File: src/rtl/muldiv_pkg.sv
// rtl/muldiv_pkg.sv - shared mul/div types, FUNC_* decode codes and func decode helpers
`ifndef FUNC_MUL
`define FUNC_MUL  4'b0100
`endif
`ifndef FUNC_MULU
`define FUNC_MULU 4'b0101
`endif
`ifndef FUNC_DIV
`define FUNC_DIV  4'b0110
`endif
`ifndef FUNC_DIVU
`define FUNC_DIVU 4'b0111
`endif
`ifndef FUNC_REM
`define FUNC_REM  4'b1000
`endif
`ifndef FUNC_REMU
`define FUNC_REMU 4'b1001
`endif

package muldiv_pkg;

  typedef enum logic [1:0] {MD_IDLE, MD_CALC, MD_FIXUP, MD_DONE} MulDivState;
  typedef enum logic [1:0] {MD_MUL, MD_DIV, MD_REM} MulDivKind;

  // bit0 only selects signedness, so decode on the remaining bits
  function automatic logic is_muldiv_func(input logic [3:0] func);
    logic [3:0] base;
    base = func & 4'b1110;
    return (base == `FUNC_MUL) || (base == `FUNC_DIV) || (base == `FUNC_REM);
  endfunction

  function automatic MulDivKind muldiv_kind(input logic [3:0] func);
    logic [3:0] base;
    base = func & 4'b1110;
    if (base == `FUNC_DIV) return MD_DIV;
    if (base == `FUNC_REM) return MD_REM;
    return MD_MUL;
  endfunction

endpackage

File: src/rtl/muldiv_fixup.sv
// rtl/muldiv_fixup.sv - combinational sign correction and divide-by-zero/overflow result select
module muldiv_fixup
  import muldiv_pkg::*;
#(
  parameter int XLEN = 32
) (
  input  MulDivKind         kind,
  input  logic              is_unsigned,
  input  logic [XLEN-1:0]   op_a,
  input  logic [XLEN-1:0]   op_b,
  input  logic [XLEN-1:0]   lo,
  input  logic [XLEN-1:0]   hi,
  output logic [XLEN-1:0]   result
);

  localparam logic [XLEN-1:0] MIN_VAL = {1'b1, {(XLEN-1){1'b0}}};

  logic sign_a;
  logic sign_b;
  logic div_zero;
  logic overflow;

  // lo holds product/quotient magnitude, hi holds remainder magnitude
  always_comb begin
    sign_a   = !is_unsigned && op_a[XLEN-1];
    sign_b   = !is_unsigned && op_b[XLEN-1];
    div_zero = (op_b == '0);
    overflow = !is_unsigned && (op_a == MIN_VAL) && (op_b == '1);
    result   = '0;
    case (kind)
      MD_MUL: result = (sign_a ^ sign_b) ? -lo : lo;
      MD_DIV: begin
        if (div_zero)            result = '1;
        else if (overflow)       result = MIN_VAL;
        else if (sign_a ^ sign_b) result = -lo;
        else                     result = lo;
      end
      MD_REM: begin
        if (div_zero)      result = op_a;
        else if (overflow) result = '0;
        else if (sign_a)   result = -hi;
        else               result = hi;
      end
      default: result = '0;
    endcase
  end

endmodule

File: src/rtl/muldiv_sequencer.sv
// rtl/muldiv_sequencer.sv - iterative mul/div/rem execution controller; MULDIV_EARLY_OUT_EN skips CALC on zero operands
module muldiv_sequencer
  import muldiv_pkg::*;
#(
  parameter int XLEN = 32
) (
  input  logic              clk,
  input  logic              rst,
  input  logic              flush,
  input  logic              req_valid,
  output logic              req_ready,
  input  logic [3:0]        req_func,
  input  logic [3:0]        req_rd,
  input  logic [XLEN-1:0]   req_a,
  input  logic [XLEN-1:0]   req_b,
  output logic              resp_valid,
  input  logic              resp_ready,
  output logic [XLEN-1:0]   resp_data,
  output logic [3:0]        resp_rd,
  output logic              resp_illegal,
  output logic              busy,
  output logic [3:0]        busy_rd
);

  localparam int CW = $clog2(XLEN);

`ifdef MULDIV_EARLY_OUT_EN
  localparam bit EARLY_OUT = 1'b1;
`else
  localparam bit EARLY_OUT = 1'b0;
`endif

  MulDivState state, state_nx;

  MulDivKind           kind_q;
  logic                uns_q;
  logic [XLEN-1:0]     a_q;
  logic [XLEN-1:0]     b_q;
  logic [XLEN-1:0]     op_q;
  logic [2*XLEN-1:0]   acc;
  logic [CW-1:0]       counter;
  logic [3:0]          rd_q;
  logic                illegal_q;
  logic [XLEN-1:0]     data_q;
  logic [XLEN-1:0]     fix_result;

  logic                req_legal;
  MulDivKind           req_kind;
  logic                req_uns;
  logic [XLEN-1:0]     mag_a;
  logic [XLEN-1:0]     mag_b;
  logic                zero_op;
  logic                early_skip;
  logic                accept;
  logic [XLEN:0]       mul_sum;
  logic [XLEN:0]       div_shift;
  logic [XLEN:0]       div_diff;

  always_comb begin
    req_legal  = is_muldiv_func(req_func);
    req_kind   = muldiv_kind(req_func);
    req_uns    = req_func[0];
    mag_a      = (!req_uns && req_a[XLEN-1]) ? -req_a : req_a;
    mag_b      = (!req_uns && req_b[XLEN-1]) ? -req_b : req_b;
    zero_op    = (req_kind == MD_MUL) ? ((req_a == '0) || (req_b == '0)) : (req_b == '0);
    early_skip = EARLY_OUT && zero_op;
    accept     = (state == MD_IDLE) && req_valid && !flush;
  end

  // mul: acc = {partial product, multiplier shifting out}; div: acc = {remainder, dividend/quotient}
  always_comb begin
    mul_sum   = {1'b0, acc[2*XLEN-1:XLEN]} + (acc[0] ? {1'b0, op_q} : {(XLEN+1){1'b0}});
    div_shift = {acc[2*XLEN-1:XLEN], acc[XLEN-1]};
    div_diff  = div_shift - {1'b0, op_q};
  end

  always_ff @(posedge clk or posedge rst) begin
    if (rst) state <= MD_IDLE;
    else     state <= state_nx;
  end

  always_comb begin
    state_nx = state;
    if (flush) begin
      state_nx = MD_IDLE;
    end else begin
      case (state)
        MD_IDLE: begin
          if (req_valid) begin
            if (!req_legal)      state_nx = MD_DONE;
            else if (early_skip) state_nx = MD_FIXUP;
            else                 state_nx = MD_CALC;
          end
        end
        MD_CALC:  if (counter == '0) state_nx = MD_FIXUP;
        MD_FIXUP: state_nx = MD_DONE;
        MD_DONE:  if (resp_ready) state_nx = MD_IDLE;
        default:  state_nx = MD_IDLE;
      endcase
    end
  end

  always_comb begin
    req_ready  = (state == MD_IDLE);
    resp_valid = (state == MD_DONE);
    busy       = (state != MD_IDLE);
  end

  always_ff @(posedge clk or posedge rst) begin
    if (rst) begin
      kind_q    <= MD_MUL;
      uns_q     <= 1'b0;
      a_q       <= '0;
      b_q       <= '0;
      op_q      <= '0;
      acc       <= '0;
      counter   <= '0;
      rd_q      <= '0;
      illegal_q <= 1'b0;
      data_q    <= '0;
    end else if (accept) begin
      kind_q    <= req_kind;
      uns_q     <= req_uns;
      a_q       <= req_a;
      b_q       <= req_b;
      rd_q      <= req_rd;
      counter   <= CW'(XLEN-1);
      illegal_q <= !req_legal;
      if (!req_legal) data_q <= '0;
      if (req_kind == MD_MUL) begin
        op_q <= mag_a;
        acc  <= early_skip ? '0 : {{XLEN{1'b0}}, mag_b};
      end else begin
        op_q <= mag_b;
        acc  <= {{XLEN{1'b0}}, mag_a};
      end
    end else if (state == MD_CALC) begin
      if (counter != '0) counter <= counter - CW'(1);
      if (kind_q == MD_MUL)
        acc <= {mul_sum, acc[XLEN-1:1]};
      else if (!div_diff[XLEN])
        acc <= {div_diff[XLEN-1:0], acc[XLEN-2:0], 1'b1};
      else
        acc <= {div_shift[XLEN-1:0], acc[XLEN-2:0], 1'b0};
    end else if (state == MD_FIXUP) begin
      data_q <= fix_result;
    end
  end

  muldiv_fixup #(.XLEN(XLEN)) u_fixup (
    .kind        (kind_q),
    .is_unsigned (uns_q),
    .op_a        (a_q),
    .op_b        (b_q),
    .lo          (acc[XLEN-1:0]),
    .hi          (acc[2*XLEN-1:XLEN]),
    .result      (fix_result)
  );

  assign resp_data    = data_q;
  assign resp_rd      = rd_q;
  assign resp_illegal = illegal_q;
  assign busy_rd      = rd_q;

endmodule

File: config.mk
export PLATFORM = ihp-sg13g2
export DESIGN_NAME = muldiv_sequencer
export DESIGN_NICKNAME = d
export VERILOG_FILES = /design/src/rtl/muldiv_pkg.sv /design/src/rtl/muldiv_fixup.sv /design/src/rtl/muldiv_sequencer.sv
export SDC_FILE = /design/constraint.sdc
export NUM_CORES = 1
export LEC_CHECK = 0
export ABC_AREA = 1
export BUFFER_PORTS_ARGS = -buffer_cell sg13g2_buf_2
export CAP_MARGIN = 30
export CORE_ASPECT_RATIO = 1.4
export CORE_MARGIN = 20
export CORE_UTILIZATION = 43
export CTS_BUF_LIST = sg13g2_buf_2
export CTS_CLUSTER_DIAMETER = 30
export CTS_CLUSTER_SIZE = 8
export DETAILED_ROUTE_END_ITERATION = 8
export GPL_TIMING_DRIVEN = 0
export PLACE_DENSITY = 0.63
export SYNTH_ARGS = -nofsm -noshare
export SYNTH_HDL_FRONTEND = slang
export SYNTH_HIERARCHICAL = 1
export SYNTH_SLANG_ARGS = --single-unit
export TNS_END_PERCENT = 100
File: constraint.sdc
create_clock -name clk -period 4.07 [get_ports clk]
set_input_delay 0.2035 -clock clk [delete_from_list [all_inputs] [get_ports clk]]
set_output_delay 0.2035 -clock clk [all_outputs]
set_load 0.01 [all_outputs]
* After elaboration in Yosys (flattened, before gate mapping)
Cells that the tools add are included.
** Word-level totals
- Flip-flop bits (word level) :: 207
- Bits in latches :: 0
- Bits in writable memories :: 0
- ROM bits :: 0
- Bits of input ports :: 77
- Output and inout port bits :: 44
- Word-level logic and storage cells :: 97
- Memories :: 0
** Operators by class
- Add/subtract/negate cells :: 7
- Multipliers :: 0
- Divide/modulo/power cells :: 0
- $lt $le $gt $ge :: 0
- Equal/unequal tests :: 15
- Shift-type cells :: 0
- Multiplexer cells :: 36
- Bitwise operators :: 1
- Reductions and logical operators :: 27
** Operators with widths (number)
- $mux W32 :: 15
- $mux W64 :: 4
- $neg A32 Y32 :: 4
- $pmux W32 S3 :: 1
- $eq A32 B32 Y1 const B :: 2
- $add A32 B32 Y33 :: 1
- $sub A33 B32 Y33 :: 1
- $logic_not A32 Y1 :: 1
- $mux W2 :: 9
- $mux W5 :: 3
- $logic_and A1 B1 Y1 :: 8
- $pmux W2 S4 :: 1
- $reduce_bool A2 Y1 :: 4
- $eq A2 B2 Y1 const B :: 3
- $eq A3 B2 Y1 const B :: 2
- $logic_not A2 Y1 :: 3
- $ne A3 B3 Y1 const B :: 2
- $reduce_and A3 Y1 :: 2
- $logic_not A5 Y1 :: 1
- $reduce_bool A5 Y1 :: 1
- $sub A5 B1 Y5 const B :: 1
- $eq A2 B1 Y1 const B :: 2
- $logic_not A1 Y1 :: 4
- $ne A2 B2 Y1 const B :: 2
- 6 further kinds :: 9

* Longest topological paths before layout
Gate-level depths: netlist (run 1).
- Word-level depth :: 10
- Depth in mapped cells :: 42
- Gate-level depth less buffers :: 40

* Cells and area by module
The synthesis (run 1) kept the hierarchy.
** Modules (own cells, without submodules)
- muldiv_sequencer :: times used 1, cells each 1942, area an instance 25899.5 um^2, sequential area each 10140.7 um^2
- muldiv_fixup :: times used 1, cells each 456, area an instance 4076.9 um^2, sequential area each 0.0 um^2

* Worst setup path before layout (run 1)
No wires, ideal clock.
- Kind :: flip-flop to flip-flop
- Start point :: register acc[0]
- End point :: register acc[62]
- Setup time :: 116 ps
- Data arrival time :: 2810 ps
- Required time :: 3954 ps
- Slack :: 1144 ps
- Cell stages (with the launch flop) :: 38
- Buffers on the path :: 1
- Period minus slack after synthesis :: 2926 ps
- Cell sequence :: dfrbpq_1 buf_16 nand2_2 nor2b_2 a21oi_2 nand2_2 nand3_1 nand2_2 nand3_1 nand2_2 nand3_1 nand2_2 nand3_1 nand2_2 nand3_1 nand2_2 nand3_1 nand2_2 [2 not listed] nand3_1 nand2_2 nand3_1 nand2_2 nand3_1 nand2_2 nand3_1 nand2_2 nand3_1 nand2_2 nand3_1 nand2_2 nand3_1 nand3_1 nand3_1 nand2_2 nand2_2 nand2_2
** On the way
- Word-level cells in the longest chain between the ends :: 5
** RTL lines
- from (decl) :: line muldiv_sequencer.sv:40 : logic [2*XLEN-1:0] acc;
- from (signal assigned) :: line muldiv_sequencer.sv:132 : acc <= early_skip ? '0 : {{XLEN{1'b0}}, mag_b};
- from (signal assigned) :: line muldiv_sequencer.sv:135 : acc <= {{XLEN{1'b0}}, mag_a};
- from (signal assigned) :: line muldiv_sequencer.sv:140 : acc <= {mul_sum, acc[XLEN-1:1]};
- $mux W32 :: line muldiv_sequencer.sv:72 : mul_sum = {1'b0, acc[2*XLEN-1:XLEN]} + (acc[0] ? {1'b0, op_q} : {(XLEN+1){1'b0}});
- $add A32 B32 Y33 :: line muldiv_sequencer.sv:72
- $mux W64 :: line muldiv_sequencer.sv:139 : if (kind_q == MD_MUL)
- $mux W64 :: line muldiv_sequencer.sv:137 : end else if (state == MD_CALC) begin
- $mux W64 :: line muldiv_sequencer.sv:121 : end else if (accept) begin
Every way passes these cells. The select of a mux whose other input is x is not followed.
A chain may end at the register's enable or synchronous reset.

* Worst setup path after layout (run 1)
- Start point :: register acc[31]
- End point :: register acc[34]
** On the way
- Word-level cells in the longest chain between the ends :: 5
** RTL lines
- $sub A33 B32 Y33 :: line muldiv_sequencer.sv:74 : div_diff = div_shift - {1'b0, op_q};
- $mux W64 :: line muldiv_sequencer.sv:141 : else if (!div_diff[XLEN])
- $mux W64 :: line muldiv_sequencer.sv:139
- $mux W64 :: line muldiv_sequencer.sv:137
- $mux W64 :: line muldiv_sequencer.sv:121
Every way passes these cells. The select of a mux whose other input is x is not followed.

==> results of run 1 <==
## layout make-up
type                    instances  area share [%]
inverters                     290            4.91
clock buffers                  65            1.71
flip-flops and latches        207            29.3
multi-input cells            1752            47.7
repair buffers                358            10.2
plain buffers                 149            4.80
clock inverters                46            1.38
## registers in the layout, indices dropped and copies added (netlist names)
| name | cells |
|---|---|
| op_q | 32 |
| kind_q | 2 |
| acc | 64 |
| a_q | 32 |
| busy_rd | 4 |
| resp_illegal | 1 |
| b_q | 32 |
| uns_q | 1 |
| state | 2 |
| resp_data | 32 |
| counter | 5 |
## cell usage in the layout, fill, tap and decap left out, types with 51 or more instances in the layout
master,n
dlygate4sd3_1,76
nand2_1,365
nand3_1,206
a21oi_1,246
o21ai_1,272
dfrbpq_1,203
xnor2_1,94
nor2_1,178
nand2_2,60
buf_1,275
nand2b_1,51
inv_1,253
buf_2,191
## metrics by stage
step	TNS (ps)	std cells	util, %	hold slack (ps)	cell area, µm²
finish	0	2867	50.7	71.1	34600
global route	-155	2867	50.7	55.7	34600
CTS	0	2849	50.5	37.3	34400
detailed placement	-1380	2662	47.1	291	32100
global placement	-296500	2514	45.5	283	31000
floorplan	0	2398	-	256	30000
## per-layer routing
metal,GRT usage (%),vias to the layer above
Metal3,16.3,1198
Metal4,4.35,13
Metal1,-,8951
Metal2,33.9,8597
Metal5,0,-
## critical path, delay by kind of cell, from the launching register on
kind            cells  cell delay (ps)
compound gates      2              220
buf+inv             6              640
flops               1              250
simple gates       34             2550
## report_power, final
part	internal, W	switching (W)
clock network	0.000418	0.000710
registers	0.00375	0.000543
logic	0.00199	0.00294
## worst max-delay path by stage
stage	start	endpoint	slack, ps	depth (start not counted)
detailed placement	acc[31]$_DFFE_PP0P_	acc[34]$_DFFE_PP0P_	-170	40
global route	op_q[0]$_DFFE_PP0P_	acc[39]$_DFFE_PP0P_	-60	43
finish	acc[31]$_DFFE_PP0P_	acc[34]$_DFFE_PP0P_	290	42
global placement	rst	resp_data[2]$_DFFE_PP0P_	-1580	2
CTS	acc[32]$_DFFE_PP0P_	acc[39]$_DFFE_PP0P_	30	41
floorplan	rst	a_q[0]$_DFFE_PP0P_	150	1
## cell families after synthesis
| kind of cell | count (synthesis) |
|---|---|
| AND/OR/NAND/NOR | 1033 |
| XOR/XNOR | 123 |
| buffers and inverters | 439 |
| flip-flops | 207 |
| AO/OA/AOI/OAI | 558 |
| multiplexers | 38 |
## what timing repair did
action / CTS / global route
endpoints found under the hold margin: 75 / 0
hold buffers: 76 / 0
endpoints found under the setup margin: 11 / 32
gates resized for setup: 3 / 11
setup buffers: 0 / 18
pin swaps: 0 / 3
==> results.yml, run 1 <==
synth:
  synth_area_per_cell_um2: 12.5
  synth-simple-area-share_pct: 29.5
  synth_top_area_cell: "dfrbpq_1"
  synth_common_cells: "nand2_1, o21ai_1, inv_1"
  muxShareOfSynthArea_pct: 2.30
  synth_comb_area_leader: "simple AND/OR/NAND/NOR gates"
  syn_nets: 2475
  synth_xor_area_share_pct: 5.96
  synth_compound_area_share_pct: 17.2
  netlist_top_cells_area: "dfrbpq_1, nand2_1, o21ai_1, a21oi_1, nand3_1"
  ys_seq_elements: 207
  yosys.cell_count.top_type: "nand2_1"
  synthDistinctLibCells: 36
  synth_top_area_share_pct: 33.8
  yosysWarningCount: 4
  synth_area_um2: 30000
  synthCells: 2398
  synth_flop_cell: "dfrbpq_1"
  ys_seq_area_share_pct: 33.8
place:
  place_ws_ps: -166
  gp_congestion: 0.564
  dp_hpwl_mm: 78.6
  numPortBuffers: 116
critical_path:
  crit_top_cell: "nand2_2"
  reg2reg_depth: 42
  path_class: "register to register"
  crit_required_ps: 4460
  crit_slowest_cell: "dfrbpq_2"
  r2r_end: "acc[34]$_DFFE_PP0P_"
  r2r-start: "acc[31]$_DFFE_PP0P_"
  cp-end-kind: "register"
  rrSetupSlack_ps: 290
  crit_path_max_incr_delay_ps: 250
  worst-path-max-fanout: 8
  cp-start-kind: "register"
  crit_arrival_ps: 4170
detailed_routing:
  drc: 0
  highest_layer: "Metal5"
  metal3WireLength_mm: 33.3
  metal4_length_mm: 15.1
  dr.pass1.iters: 5
  routed_wl_mm: 93.4
  via_count: 18759
  drt_iter0_markers: 1689
  wl_per_cell_um: 32.6
  ant_nets: 0
  wl_metal2_mm: 44.9
  routed_via_density: 6.54
min_path:
  min_path_type: "primary input to register"
  hold_end: "state[0]$_DFFE_PP0P_"
  hold_depth: 5
  hp-start: "resp_ready"
global_route:
  grt_max_degree: 9
  antenna_found_initial: 1
  globalRoute.totalOverflow: 0
  grt_usage_pct: 13.0
  grt_first_pass_wirelength_mm: 132
  grt_pass1_vias: 16921
pwr:
  p_per_area_nw_per_um2: 299
  total_power_w: 0.0104
  peakVddDrop_uv: 7500
  leakage_nw: 2270
die:
  initial_core_util_pct: 44.0
  fp.coreArea_um2: 68200
  tap_cells: 0
  std_cell_rows: 81
  pin_count: 121
  die_y_um: 352
  die_x_um: 263
  die_area_um2: 92700
sta:
  fin_worst_skew_ps: 41.5
  setup_viol: 0
  drv_fanout: 0
  tightest_slew_ps: 427
  finalCritPeriodShare_pct: 92.8
  max_freq_mhz: 265
  maxSlewViolCount: 0
  relSlewSlack_pct: 83.0
  final_hold_viol_count: 0
  setup_slack_ps: 291
  period_needed_ps: 3780
cells_and_area:
  syn_to_final_growth_pct: 15.4
  multiInputGateArea_um2: 16500
  num-fill-cells: 4100
  nets: 2900
  final-seq-area_um2: 10100
  layout-drive-gt1-share_pct: 14.1
  diodes: 0
clocking:
  clkLatencyLatePin_ps: 540
  cts-root-buf: "buf_2"
  path_clk_slew_ps: 70
  cts.sinks: 207
  cts_made_buffers: 65
  cts_tree: "built"
  h-tree-depth: 3
  clock_tree.buffer_depth: 3
run:
  cap_violations: 0
outcome:
  status: "finished, final reports clean"
(Power assumes the default switching activity.)
==> run 2: changes to the inputs <==
Settings changed: SYNTH_HIERARCHICAL 1 to unset.
==> run 2 against run 1 <==
  * Combinational power up 1%
  * Final cell count up 1.4%
  * Largest power group unchanged
  * The flow now finishes with violations (fanout limit)
  * Global-route usage about the same
  * Largest cell class unchanged
  * First-iteration DRC count down 11%
  * Power down 2.2%
==> results.yml, run 2 <==
cells_and_area:
  layout-drive-gt1-share_pct: 13.2
  largest_reg_flops: 64
  syn_to_final_growth_pct: 15.5
  nets: 2946
  num-fill-cells: 4163
  mostFrequentLayoutCells: "nand2_1, o21ai_1, buf_1"
  regMostFlops: "acc"
  diodes: 0
  utilization_pct: 50.7
  final_common_cell: "nand2_1"
  stdcell_count: 2908
synth:
  synth_top_area_cell: "dfrbpq_1"
  netlist_top_cells_area: "dfrbpq_1, o21ai_1, nand2_1, a21oi_1, nor2_1"
  yosys.cell_count.top_type: "nand2_1"
  synth_common_cells: "nand2_1, o21ai_1, inv_1"
  synth_area_um2: 29900
  synth_flop_cell: "dfrbpq_1"
  synth_top_area_share_pct: 33.9
  ys_seq_elements: 207
  syn_nets: 2510
  yosysWarningCount: 1
  ys_seq_area_share_pct: 33.9
  synthDistinctLibCells: 36
  synth_area_per_cell_um2: 12.3
  synthCells: 2433
min_path:
  hold_end: "state[0]$_DFFE_PP0P_"
  hp-start: "flush"
  min_path_type: "primary input to register"
  hold_depth: 3
critical_path:
  crit_path_max_incr_delay_ps: 370
  cp-end-kind: "register"
  crit_required_ps: 4490
  path_class: "primary input to register"
  crit_slowest_cell: "dlygate4sd3_1"
  crit_arrival_ps: 4240
  worst-path-max-fanout: 4
  cp-start-kind: "primary input"
  rrSetupSlack_ps: 270
  r2r_end: "resp_data[31]$_DFFE_PP0P_"
  reg2reg_depth: 43
  crit_top_cell: "nor2_1"
  r2r-start: "acc[0]$_DFFE_PP0P_"
sta:
  drv_fanout: 1
  fin_setup_tns_ps: 0
  finalCritPeriodShare_pct: 93.9
  setup_viol: 0
  fin_hold_ws_ps: 184
  fin_worst_skew_ps: 59.2
  max_freq_mhz: 262
  period_needed_ps: 3820
  final_hold_viol_count: 0
  relSlewSlack_pct: 81.1
  tightest_slew_ps: 474
  maxSlewViolCount: 0
global_route:
  grt_pass1_vias: 17419
  grt_first_pass_wirelength_mm: 133
  grt_usage_pct: 13.0
  globalRoute.totalOverflow: 0
  antenna_found_initial: 0
  grt_max_degree: 17
clocking:
  clock_tree.buffer_depth: 3
  cts-root-buf: "buf_2"
  cts.sinks: 207
  h-tree-depth: 4
  cts_tree: "built"
  cts_made_buffers: 77
  path_clk_slew_ps: 70
  clkLatencyLatePin_ps: 550
pwr:
  leakage_nw: 2260
  peakVddDrop_uv: 11100
  total_power_w: 0.0101
  p_per_area_nw_per_um2: 293
detailed_routing:
  via_count: 18749
  wl_per_cell_um: 31.8
  ant_nets: 0
  routed_wl_mm: 92.6
  drt_iter0_markers: 1498
  routed_via_density: 6.45
  drc: 0
  dr.pass1.iters: 5
outcome:
  status: "finished with violations"
  violations: "fanout limit"
die:
  fp.coreArea_um2: 68200
  die_y_um: 352
  tap_cells: 0
  initial_core_util_pct: 43.9
  die_area_um2: 92600
  std_cell_rows: 81
  pin_count: 121
  die_x_um: 263
run:
  cap_violations: 0
place:
  numPortBuffers: 116
  gp_congestion: 0.551
  post-place-cells: 2698
  dp_hpwl_mm: 76.9
-- run 2: cell type report --
type	count	area [µm²]	share of cell area, %
Multi-Input combinational cell	1757	16000	46.4
Sequential cell	207	10100	29.3
Timing Repair Buffer	357	3570	10.3
Buffer	175	2060	5.97
Inverter	294	1770	5.11
Clock buffer	81	735	2.13
Clock inverter	37	261	0.756
-- run 2: timing repair --
item                                   in CTS  in global routing
resized for setup                           0                 31
hold buffers                               76                  1
endpoints found under the hold margin      77                  1
setup buffers                               0                 15
setup endpoints to repair                   0                 36
-- run 2: cells by family (layout without fill, tap and decap cells) --
logic type	count (synthesis)	in the layout	synth area share, %
and+or+nand+nor	1012	1012	27.6
AOI/OAI and AO/OA	606	606	18.6
buffers and inverters	469	944	12.8
DFF	207	207	33.9
xor gates and xnor gates	108	108	5.24
muxes	31	31	1.88
-- run 2: worst max-delay path by stage --
stage	startpoint	endpoint	slack (ps)	cells after the start
global placement	rst	acc[35]$_DFFE_PP0P_	-1640	2
CTS	op_q[0]$_DFFE_PP0P_	acc[52]$_DFFE_PP0P_	40	42
finish	req_b[0]	acc[31]$_DFFE_PP0P_	250	32
global route	acc[32]$_DFFE_PP0P_	acc[51]$_DFFE_PP0P_	-30	44
detailed placement	acc[0]$_DFFE_PP0P_	resp_data[31]$_DFFE_PP0P_	80	42
floorplan	rst	a_q[0]$_DFFE_PP0P_	150	1
-- run 2: critical path, delay by kind of cell --
family | cells | cell delay [ps]
and+or+nand+nor | 24 | 3160
buffers and inverters | 6 | 690
AOI/OAI and AO/OA | 2 | 180
-- run 2: metrics by stage --
step           area [µm²]  setup WS (ps)
3_5_place_dp        32100           77.2
6_report            34600            250
2_1_floorplan       29900            151
4_1_cts             34300           36.9
5_1_grt             34600          -34.3
3_3_place_gp        31000          -1640
-- run 2: report_power, final --
part / internal (W) / switching (W) / total [W]
registers: 0.00375 / 0.000306 / 0.00406
logic: 0.00191 / 0.00309 / 0.00500
clock network: 0.000434 / 0.000634 / 0.00107
total: 0.00609 / 0.00403 / 0.0101
-- run 2: layer usage --
metal | wire [µm] | share of wire [%] | global-route usage (%) | up-vias
Metal1 | - | - | - | 8977
Metal2 | 45700 | 49 | 34.6 | 8636
Metal3 | 34300 | 37 | 16.9 | 1112
Metal4 | 12500 | 14 | 3.00 | 24
Metal5 | 51 | 0.055 | 0 | -
==> run 3: changes to the inputs <==
Settings changed: CAP_MARGIN 30 to 20, PLACE_DENSITY 0.63 to unset, PLACE_DENSITY_LB_ADDON set to 0.3.
==> run 3 against run 2 <==
  * The flow now finishes without violations
  * Setup slack got worse by 240 ps
  * Critical path depth up 17
  * Sequential power is essentially flat
  * Global-route usage is 0.29 points lower
  * Clock power is essentially flat
  * Die area did not move
  * Sequential cell count unchanged
  * Count of clock-buffer cells in the layout fell by 16
  * Via count grew 4.7%
  * Power up 0.89%
  * First-iteration DRC count rose by 3.1%
  * Highest routed layer unchanged
==> results.yml, run 3 (synthesized netlist as in run 2, its figures left out) <==
sta:
  fin_setup_tns_ps: 0
  max_freq_mhz: 247
  fin_worst_skew_ps: 49.6
  finalCritPeriodShare_pct: 99.7
  drv_fanout: 0
  tightest_slew_ps: 471
  setup_viol: 0
  fin_hold_ws_ps: 188
  final_hold_viol_count: 0
  period_needed_ps: 4060
  maxSlewViolCount: 0
  relSlewSlack_pct: 81.2
clocking:
  cts-root-buf: "buf_2"
  cts_made_buffers: 62
  cts.sinks: 207
  h-tree-depth: 3
  cts_tree: "built"
  clock_tree.buffer_depth: 3
  path_clk_slew_ps: 70
  clkLatencyLatePin_ps: 540
die:
  std_cell_rows: 81
  fp.coreArea_um2: 68200
  pin_count: 121
  die_area_um2: 92600
  initial_core_util_pct: 43.9
  tap_cells: 0
  die_x_um: 263
  die_y_um: 352
detailed_routing:
  drc: 0
  dr.pass1.iters: 5
  routed_wl_mm: 94.6
  metal3WireLength_mm: 34.1
  routed_via_density: 6.50
  via_count: 19632
  wl_metal2_mm: 44.6
  drt_iter0_markers: 1545
  metal4_length_mm: 15.8
  wl_per_cell_um: 31.3
  ant_nets: 0
global_route:
  grt_pass1_vias: 17298
  grt_max_degree: 9
  grt_first_pass_wirelength_mm: 130
  antenna_found_initial: 2
  grt_usage_pct: 12.7
  globalRoute.totalOverflow: 0
place:
  numPortBuffers: 116
  gp_congestion: 0.616
  dp_hpwl_mm: 75.7
critical_path:
  crit_path_max_incr_delay_ps: 370
  path_class: "primary input to register"
  crit_slowest_cell: "dlygate4sd3_1"
  crit_top_cell: "buf_1"
  crit_arrival_ps: 4430
  cp-end-kind: "register"
  worst-path-max-fanout: 4
  crit_required_ps: 4440
  cp-start-kind: "primary input"
cells_and_area:
  syn_to_final_growth_pct: 18.3
  diodes: 0
  nets: 3055
  final_common_cell: "nand2_1"
  regMostFlops: "acc"
  largest_reg_flops: 64
  layout-drive-gt1-share_pct: 12.9
  mostFrequentLayoutCells: "nand2_1, buf_1, o21ai_1"
pwr:
  peakVddDrop_uv: 9970
  leakage_nw: 2240
  p_per_area_nw_per_um2: 288
outcome:
  status: "finished, final reports clean"
run:
  cap_violations: 0
min_path:
  min_path_type: "primary input to register"
[run 3: changes by cell type in the layout (fill, tap and decap cells not counted), moves of 2 or more]
cell,previous run,this run
nand2_1,414,409
buf_1,273,398
inv_1,264,256
nor2_1,192,190
dfrbpq_1,206,204
dfrbpq_2,1,3
nand2_2,20,25
inv_2,53,44
buf_4,12,14
inv_4,9,29
nor2_2,28,30
buf_2,222,205
[run 3: per-layer routing]
layer,global-route usage (%),share of wire [%],up-vias
Metal1,-,-,9211
Metal2,33.5,47,9018
Metal3,16.2,36,1357
Metal4,3.60,17,46
Metal5,0,0.28,-
[run 3: stage by stage]
stage / power [W] / util [%] / instances / setup slack (ps) / cell area (µm²)
after detailed placement: 0.00881 / 47.0 / 2696 / 62.4 / 32100
after CTS: 0.00985 / 50.2 / 2877 / 26.9 / 34300
final: 0.0102 / 52.0 / 3019 / 13.8 / 35400
after floorplan: 0.00734 / - / 2433 / 151 / 29900
after global routing: 0.0108 / 52.0 / 3019 / -112 / 35400
after global placement: 0.00857 / 45.4 / 2549 / -1580 / 31000
[run 3: layout make-up]
class / count / area, µm²
Fill cell: 4010 / 32800
Multi-Input combinational cell: 1757 / 16100
Sequential cell: 207 / 10100
Timing Repair Buffer: 483 / 4490
Buffer: 173 / 2000
Inverter: 294 / 1760
Clock buffer: 65 / 590
Clock inverter: 40 / 374
[run 3: path summary, 6_finish.rpt]
path,from,to,slack [ps],cells after the start
setup / recovery,req_b[0],op_q[8]$_DFFE_PP0P_,10,49
hold / removal,flush,state[0]$_DFFE_PP0P_,190,3
setup reg to reg,acc[0]$_DFFE_PP0P_,resp_data[8]$_DFFE_PP0P_,110,46
hold reg to reg,a_q[29]$_DFFE_PP0P_,a_q[29]$_DFFE_PP0P_,300,2
max in group asynchronous,rst,resp_data[13]$_DFFE_PP0P_,3010,6
min in group asynchronous,rst,a_q[16]$_DFFE_PP0P_,200,3
[run 3: power breakdown]
| part | total, W | switching [W] | internal (W) |
|---|---|---|---|
| combinational | 0.00510 | 0.00314 | 0.00197 |
| sequential | 0.00407 | 0.000320 | 0.00375 |
| clock | 0.00105 | 0.000656 | 0.000389 |
[run 3: timing repair]
| action | CTS | global route |
|---|---|---|
| setup endpoints to repair | 0 | 40 |
| setup buffers | 0 | 143 |
| resized for setup | 0 | 45 |
| endpoints found under the hold margin | 76 | 1 |
| hold buffers | 76 | 1 |
[run 3: critical path: cells and delay by family]
kind	cells	cell delay, ps
compound gates	2	170
xor+xnor	1	120
simple gates	6	660
buf+inv	40	3260
